## config.mk

```make
export PLATFORM = asap7
export DESIGN_NAME = pipe_skid_buffer_32bit
export DESIGN_NICKNAME = d
export VERILOG_FILES = /design/src/rtl/pipe_pkg.sv /design/src/rtl/pipe_skid_buffer_32bit.sv
export SDC_FILE = /design/constraint.sdc
export NUM_CORES = 1
export LEC_CHECK = 0
export BUFFER_PORTS_ARGS = -buffer_cell BUFx2_ASAP7_75t_R
export CORE_MARGIN = 1
export CORE_UTILIZATION = 51
export CORNER = TC
export DETAILED_ROUTE_END_ITERATION = 10
export HOLD_SLACK_MARGIN = 12.0
export PLACE_DENSITY_LB_ADDON = 0.3
export SYNTH_ARGS = -nofsm -noshare
export SYNTH_HDL_FRONTEND = slang
export SYNTH_SLANG_ARGS = --single-unit
```

## constraint.sdc

```tcl
# times in ps, capacitances in fF
create_clock -name clk -period 250 [get_ports clk]
set_clock_uncertainty 10 [all_clocks]
set_input_delay 37.5 -clock clk [delete_from_list [all_inputs] [get_ports clk]]
set_output_delay 37.5 -clock clk [all_outputs]
set_load 10 [all_outputs]
```

## src/rtl/pipe_pkg.sv

```systemverilog
// Shared definitions for the skid-buffer pipeline stage.
//   skid_state_e : occupancy state of the two-entry buffer
//   STALL_CNT_W  : width of the optional stall-cycle counter
package pipe_pkg;

  typedef enum logic [1:0] {
    SKID_EMPTY,
    SKID_BUSY,
    SKID_FULL
  } skid_state_e;

  localparam int unsigned STALL_CNT_W = 16;

endpackage

```

## src/rtl/pipe_skid_buffer_32bit.sv

```systemverilog
// Two-entry valid/ready pipeline stage with a skid register. in_ready,
// out_valid and out_data are all registered, so a downstream stall never
// forms a combinational path back to the upstream stage.
//
// Ports:
//   clk        rising-edge clock
//   rst_ni     asynchronous active-low reset
//   flush      synchronous discard of all held beats
//   in_valid   upstream beat present
//   in_data    upstream payload
//   in_ready   buffer can accept a beat this cycle
//   out_valid  out_data holds a beat
//   out_data   payload from the main register
//   out_ready  downstream accepts the beat this cycle
//   stall_cnt  saturating count of out_valid & !out_ready cycles
//              (only when PIPE_SKID_STATS_EN is defined)
module pipe_skid_buffer_32bit
  import pipe_pkg::*;
#(
  parameter int unsigned WIDTH = 32
) (
  input  logic                   clk,
  input  logic                   rst_ni,
  input  logic                   flush,
  input  logic                   in_valid,
  input  logic [WIDTH-1:0]       in_data,
  output logic                   in_ready,
  output logic                   out_valid,
  output logic [WIDTH-1:0]       out_data,
  input  logic                   out_ready
`ifdef PIPE_SKID_STATS_EN
  ,
  output logic [STALL_CNT_W-1:0] stall_cnt
`endif
);

  skid_state_e      state_q, state_d;
  logic [WIDTH-1:0] main_q, skid_q;
  logic             in_xfer, out_xfer;
  logic             load_main_in, load_main_skid, load_skid;

  assign in_xfer  = in_valid & in_ready;
  assign out_xfer = out_valid & out_ready;
  assign out_data = main_q;

  always_comb begin
    state_d        = state_q;
    load_main_in   = 1'b0;
    load_main_skid = 1'b0;
    load_skid      = 1'b0;
    case (state_q)
      SKID_EMPTY: begin
        if (in_xfer) begin
          load_main_in = 1'b1;
          state_d      = SKID_BUSY;
        end
      end
      SKID_BUSY: begin
        if (in_xfer && out_xfer) begin
          load_main_in = 1'b1;
        end else if (in_xfer) begin
          load_skid = 1'b1;
          state_d   = SKID_FULL;
        end else if (out_xfer) begin
          state_d = SKID_EMPTY;
        end
      end
      SKID_FULL: begin
        if (out_ready) begin
          load_main_skid = 1'b1;
          state_d        = SKID_BUSY;
        end
      end
      default: state_d = SKID_EMPTY;
    endcase
    // Flush wins over every transfer: the offered beat is dropped and
    // nothing is captured.
    if (flush) begin
      state_d        = SKID_EMPTY;
      load_main_in   = 1'b0;
      load_main_skid = 1'b0;
      load_skid      = 1'b0;
    end
  end

  always_ff @(posedge clk or negedge rst_ni) begin
    if (!rst_ni) begin
      state_q   <= SKID_EMPTY;
      main_q    <= '0;
      skid_q    <= '0;
      in_ready  <= 1'b1;
      out_valid <= 1'b0;
    end else begin
      state_q   <= state_d;
      // Handshake outputs decode the next state so they are registered
      // yet already reflect this edge's transfers.
      in_ready  <= (state_d != SKID_FULL);
      out_valid <= (state_d != SKID_EMPTY);
      if (load_main_in) begin
        main_q <= in_data;
      end else if (load_main_skid) begin
        main_q <= skid_q;
      end
      if (load_skid) begin
        skid_q <= in_data;
      end
    end
  end

`ifdef PIPE_SKID_STATS_EN
  logic [STALL_CNT_W-1:0] stall_q;

  always_ff @(posedge clk or negedge rst_ni) begin
    if (!rst_ni) begin
      stall_q <= '0;
    end else if (out_valid && !out_ready && (stall_q != '1)) begin
      stall_q <= stall_q + STALL_CNT_W'(1);
    end
  end

  assign stall_cnt = stall_q;
`endif

endmodule

```

==> results of run 1 <==
==> power breakdown <==
part	switching [W]	total, W	internal (W)
logic	0.000360	0.000599	0.000239
clock network	0.000117	0.000221	0.000103
registers	0.0000790	0.000560	0.000481
total	0.000557	0.00138	0.000823
==> timing repair <==
action                                  4_1_cts  5_1_grt
hold endpoints to repair                     83       27
setup buffers                                 0        2
resized for setup                             0        5
hold buffers                                 84       20
endpoints found under the setup margin        0       13
==> state kept, by name, indices dropped and copies added (netlist names) <==
signal / flops
skid_q: 32
in_ready: 1
out_valid: 1
out_data: 32
state_q: 2
==> how the worst max path moves through the flow <==
stage	endpoint	startpoint	cells after the start	slack, ps
2_1_floorplan	out_data[13]	in_ready	6	0.2
3_3_place_gp	state_q[1]	state_q[1]	5	14
3_5_place_dp	skid_q[24]	state_q[1]	5	11
4_1_cts	in_ready	in_ready	2	5
5_1_grt	out_data[29]	state_q[0]	5	-5
6_report	out_data[29]	state_q[0]	5	-0.06
==> per-layer routing <==
layer | GRT usage, % | vias up | wire, µm
M1 | - | 1657 | -
M5 | 3.980 | 0 | 53
M4 | 3.368 | 61 | 183
M6 | 0 | 0 | 0
M7 | 0 | - | 0
M2 | 23.04 | 2374 | 414
M3 | 21.15 | 412 | 626
==> kinds of logic (layout without fill, tap and decap cells) <==
| family | after synthesis | count (layout) | share of synthesized area [%] |
|---|---|---|---|
| buf+inv | 107 | 282 | 12.86 |
| other cells | 1 | 68 | 0.08141 |
| xor+xnor | 1 | 1 | 0.2985 |
| simple gates | 74 | 74 | 14.11 |
| compound gates | 101 | 101 | 24.67 |
| flops | 68 | 68 | 47.98 |
==> synthesized netlist by cell type (all sizes together) <==
cell type  number
AND4            1
TIEHI           1
DFFASRHQN      68
OAI21           2
BUF            36
NOR2            1
AOI221         32
OR4             2
OR2             1
AO21           34
OR3            33
INV            71
XNOR2           1
AND2            1
NAND2           3
OA21           33
AND5           32
==> final cells by class <==
type / count / area share, %
Tie cell: 68 / 4.126
Clock inverter: 2 / 0.2225
Timing Repair Buffer: 195 / 21.22
Clock buffer: 14 / 2.063
Inverter: 71 / 4.450
Sequential cell: 68 / 35.76
Multi-Input combinational cell: 176 / 29.17
Tap cell: 74 / 2.994
==> metrics by stage <==
step                 TNS, ps  setup slack (ps)  hold slack (ps)  std cells  instance area, µm²
global route          -7.352            -5.105            18.53        668               72.08
finish              -0.06112          -0.06112            24.40        668               72.08
global placement           0             14.46            44.36        546               62.40
floorplan                  0            0.1643           0.8324        419               56.67
CTS                        0             5.393            12.01        646               70.17
detailed placement         0             10.74            44.67        546               62.40
==> critical path, delay by kind of cell (launching register included) <==
| family | cells | cell delay, ps |
|---|---|---|
| buffers and inverters | 2 | 48 |
| AOI/OAI and AO/OA | 2 | 47 |
| DFF | 1 | 74 |
| and+or+nand+nor | 1 | 47 |
==> flow_summary_export.csv, run 1 <==
group,metric,value,unit
detailed_routing,wl,1278,µm
timing,fmax,3.999,GHz
setup_path,max_stage_delay,74,ps
layout,ff_latch_area,25.78,µm²
yosys,ys_seq_elements,68,
timing,setup_ws,-0.06112,ps
layout,area_delta_synth_final,34.17,%
yosys,ys_warn_count,1,
yosys,synth-seq-area-share,47.98,%
run_status,status,"complete, but fails checks",
floorplanning,start_util,52.70,%
clocking,h-tree-depth,3,
floorplanning,core_area,102.0,µm²
floorplanning,die_area,150.4,µm²
timing,finalSetupViolCount,1,
setup_path,slowest_stage,"DFFASRHQNx1",
global_routing,globalRouteOverflowTotal,0,
floorplanning,die_w,12.26,µm
timing,worstMarginPinSlew,75.71,ps
clocking,clockRootBuffer,"BUFx2",
detailed_routing,viasPerCell,6.743,
layout,nets,626,
global_routing,grt_usage,10.49,%
detailed_routing,ant_nets,0,
detailed_routing,vias,4504,
global_routing,grt_max_degree,34,
job,cap_violations,0,
yosys,syn_area,53.73,µm²
floorplanning,ios,71,
yosys,syn_inst,352,
hold_path,holdPathStages,5,
detailed_routing,first_pass_iters,3,
run_status,violations,"setup timing",
layout,n_antenna_cell,0,
setup_path,reg2reg_from,"state_q[0]",
floorplanning,die_y,12.26,µm
clocking,clk_latency,65,ps
setup_path,crit_type,"reg -> reg",
setup_path,crit_required,288,ps
hold_path,whs_endpoint,"state_q[0]",
layout,drive_above_1_share,44.28,%
layout,fin_util,70.70,%
placement,dp.final_hpwl,774.5,µm
yosys,yosys.area.top_type,"DFFASRHQNx1",
detailed_routing,drc,0,
timing,finalHoldViolCount,0,
floorplanning,rows,37,
clocking,cts_buffer_depth,2,
setup_path,r2r_setup_slack,-0.06,ps
layout,fillers,537,
layout,multi_input_area,21.02,µm²
layout,final_common_cell,"BUFx2",
timing,timing.final.crit_period,250.1,ps
clocking,numCtsBuffers,9,
hold_path,hold_start,"in_valid",
global_routing,grt_pass1_wl,2032,µm
setup_path,reg2reg_to,"out_data[29]",
timing,slew_violations,0,
clocking,clock_sinks,68,
setup_path,start_kind,"flop",
yosys,synth_area_per_cell,0.1526,µm²
yosys,synth.top_cell.area_share,47.98,%
clocking,cts_tree,"built",
detailed_routing,drt_iter0_drc,96,
pwr,leakagePower,48.65,nW
clocking,clkTransAtPathRegs,35,ps
setup_path,worstPathMaxFanout,17,
timing,slew_headroom,76.34,%
detailed_routing,drt-wirelength-per-cell,1.913,µm
global_routing,grt_pass1_vias,4280,
yosys,synth.distinct_cells,24,
layout,final_cell_mix,"BUFx2 (183), DFFASRHQNx1 (68), TIEHIx1 (68), INVx1 (67)",
setup_path,reg2reg_depth,5,
pwr,p_per_area,19140,nW/µm²
setup_path,end_kind,"flop",
pwr,power,0.001380,W
timing,post-route-period-util,100.0,%
yosys,synth.top_cells.by_area,"DFFASRHQNx1 (48%), AOI221x1 (12%), AND5x1 (6.9%)",
setup_path,path_cells,"INVx1, OR4x1, BUFx6f, AOI221x1, AO21x2",
pwr,vdd_ir_drop_max,0.007517,V
placement,gp_congestion,0.5597,
setup_path,cp.arrival,288,ps
placement,io_buffer_count,70,
hold_path,worst_hold_path_type,"in -> reg",
Note: power is estimated with default switching activity, not from simulation.
==> run 2: changes to the inputs <==
CELL_PAD_IN_SITES_DETAIL_PLACEMENT = 1   (was default)
CELL_PAD_IN_SITES_GLOBAL_PLACEMENT = 1   (was default)
CORE_UTILIZATION = 42   (was 51)
==> run 2 against run 1 <==
Net effect: the run now ends clean; wire length increased by 5.1%; maximum frequency rose by 0.21%; non-clock buffer count is 33 lower; register-to-register slack about the same; sequential power is essentially flat; die area rose by 18%; design area down 3.2%; clock power barely moved; count of clock-buffer cells in the layout did not move; first-iteration DRC count up 22%; total power down 0.55%; worst hold slack got worse by 6.1 ps; critical endpoint is now skid_q[17].
==> flow_summary_export.csv, run 2 (synthesis gave the netlist of run 1 again) <==
group,metric,value,unit
timing,worstMarginPinSlew,81.61,ps
layout,final_cell_mix,"BUFx2 (142), DFFASRHQNx1 (68), TIEHIx1 (68), INVx1 (67)",
placement,io_buffer_count,70,
placement,gp_congestion,0.5146,
setup_path,reg2reg_from,"state_q[1]",
layout,nets,593,
detailed_routing,top_layer_used,"M5",
floorplanning,start_util,43.21,%
floorplanning,die_area,177.2,µm²
layout,fillers,897,
timing,setup_ws,0.4646,ps
detailed_routing,drt_iter0_drc,117,
detailed_routing,m2_length,492,µm
layout,final_common_cell,"BUFx2",
placement,dp_slack,1.514,ps
floorplanning,core_area,124.3,µm²
clocking,clock_sinks,68,
layout,n_antenna_cell,0,
global_routing,grt_usage,9.612,%
timing,fmax,4.007,GHz
run_status,status,"finished clean",
timing,slew_headroom,74.50,%
detailed_routing,wl,1343,µm
pwr,vdd_ir_drop_max,0.009434,V
setup_path,reg2reg_depth,6,
clocking,clockRootBuffer,"BUFx4",
detailed_routing,drt-wirelength-per-cell,2.092,µm
setup_path,cp.arrival,296,ps
setup_path,r2r_setup_slack,0.5,ps
pwr,power,0.001372,W
clocking,h-tree-depth,3,
setup_path,reg2reg_to,"skid_q[17]",
detailed_routing,m4WireLength,125,µm
setup_path,worstPathMaxFanout,14,
detailed_routing,wl_m3,676,µm
detailed_routing,first_pass_iters,3,
clocking,clkTransAtPathRegs,22,ps
setup_path,start_kind,"flop",
detailed_routing,viasPerCell,6.768,
job,cap_violations,0,
timing,finalSetupViolCount,0,
timing,slew_violations,0,
global_routing,grt_max_degree,40,
global_routing,grt_pass1_vias,4334,
layout,drive_above_1_share,40.89,%
clocking,cts_tree,"built",
floorplanning,die_y,13.31,µm
floorplanning,die_w,13.31,µm
timing,rsz0062_at_grt,"yes",
layout,fin_util,56.12,%
timing,timing.final.crit_period,249.5,ps
pwr,leakagePower,46.12,nW
detailed_routing,vias,4345,
clocking,numCtsBuffers,9,
timing,finalHoldViolCount,0,
floorplanning,rows,41,
layout,area_delta_synth_final,29.88,%
floorplanning,ios,71,
detailed_routing,drc,0,
clocking,cts_buffer_depth,2,
hold_path,worst_hold_path_type,"in -> async",
setup_path,end_kind,"flop",
global_routing,grt_pass1_wl,2186,µm
timing,post-route-period-util,99.81,%
detailed_routing,ant_nets,0,
placement,dp.final_hpwl,834.7,µm
setup_path,crit_type,"reg -> reg",
setup_path,crit_required,297,ps
pwr,p_per_area,19670,nW/µm²
clocking,clk_latency,62,ps
global_routing,globalRouteOverflowTotal,0,
==> run 2: repair_timing <==
action | CTS | global route
gates cloned | 1 | 0
endpoints found under the setup margin | 16 | 37
setup buffers | 2 | 0
endpoints found under the hold margin | 82 | 0
hold buffers | 69 | 0
resized for setup | 1 | 4
==> run 2: worst max-delay path, cell delays in order, from the launching register on <==
cell         delay, ps
DFFASRHQNx1         61
BUFx3               23
INVx3                8
OR4x2               52
BUFx4f              33
OR3x1               34
OA21x2              18
==> run 2: layout make-up <==
| class | count | area (µm²) | share of cell area [%] |
|---|---|---|---|
| clock buffer | 14 | 1.516 | 2.173 |
| timing repair buffer | 162 | 12.85 | 18.41 |
| inverter | 71 | 3.208 | 4.597 |
| tie | 68 | 2.974 | 4.262 |
| multi-input combinational | 176 | 21.00 | 30.09 |
| sequential | 68 | 25.78 | 36.94 |
| tap | 82 | 2.391 | 3.427 |
| clock inverter | 1 | 0.07290 | 0.1045 |
==> run 2: through the flow <==
step                      instance area, µm²  hold WS (ps)  setup TNS, ps  instances
after floorplan                        56.67        0.8324              0        419
after global placement                 62.72         43.68              0        555
after detailed placement               62.72         42.94              0        555
after CTS                              69.68         16.18              0        642
after global routing                   69.78         14.93         -71.12        642
final                                  69.78         18.26              0        642
==> run 2: power by group <==
| group | internal (W) | switching, W |
|---|---|---|
| registers | 0.000483 | 0.0000777 |
| logic | 0.000232 | 0.000360 |
| clock network | 0.000108 | 0.000112 |
==> run 2: worst max path at each step <==
stage               start      endpoint  slack [ps]  cells after the start
2_1_floorplan    in_ready  out_data[13]         0.2                      6
3_3_place_gp   state_q[1]  out_data[18]           8                      5
3_5_place_dp   state_q[1]  out_data[21]           2                      5
4_1_cts        state_q[1]    skid_q[17]           1                      6
5_1_grt        state_q[1]    skid_q[23]          -5                      6
6_report       state_q[1]    skid_q[17]         0.5                      6
==> run 2: per-layer routing <==
layer / vias up / GRT usage, %
M1: 1590 / -
M2: 2434 / 21.51
M3: 267 / 20.14
M4: 54 / 2.148
M5: 0 / 3.247
M6: 0 / 0
M7: - / 0
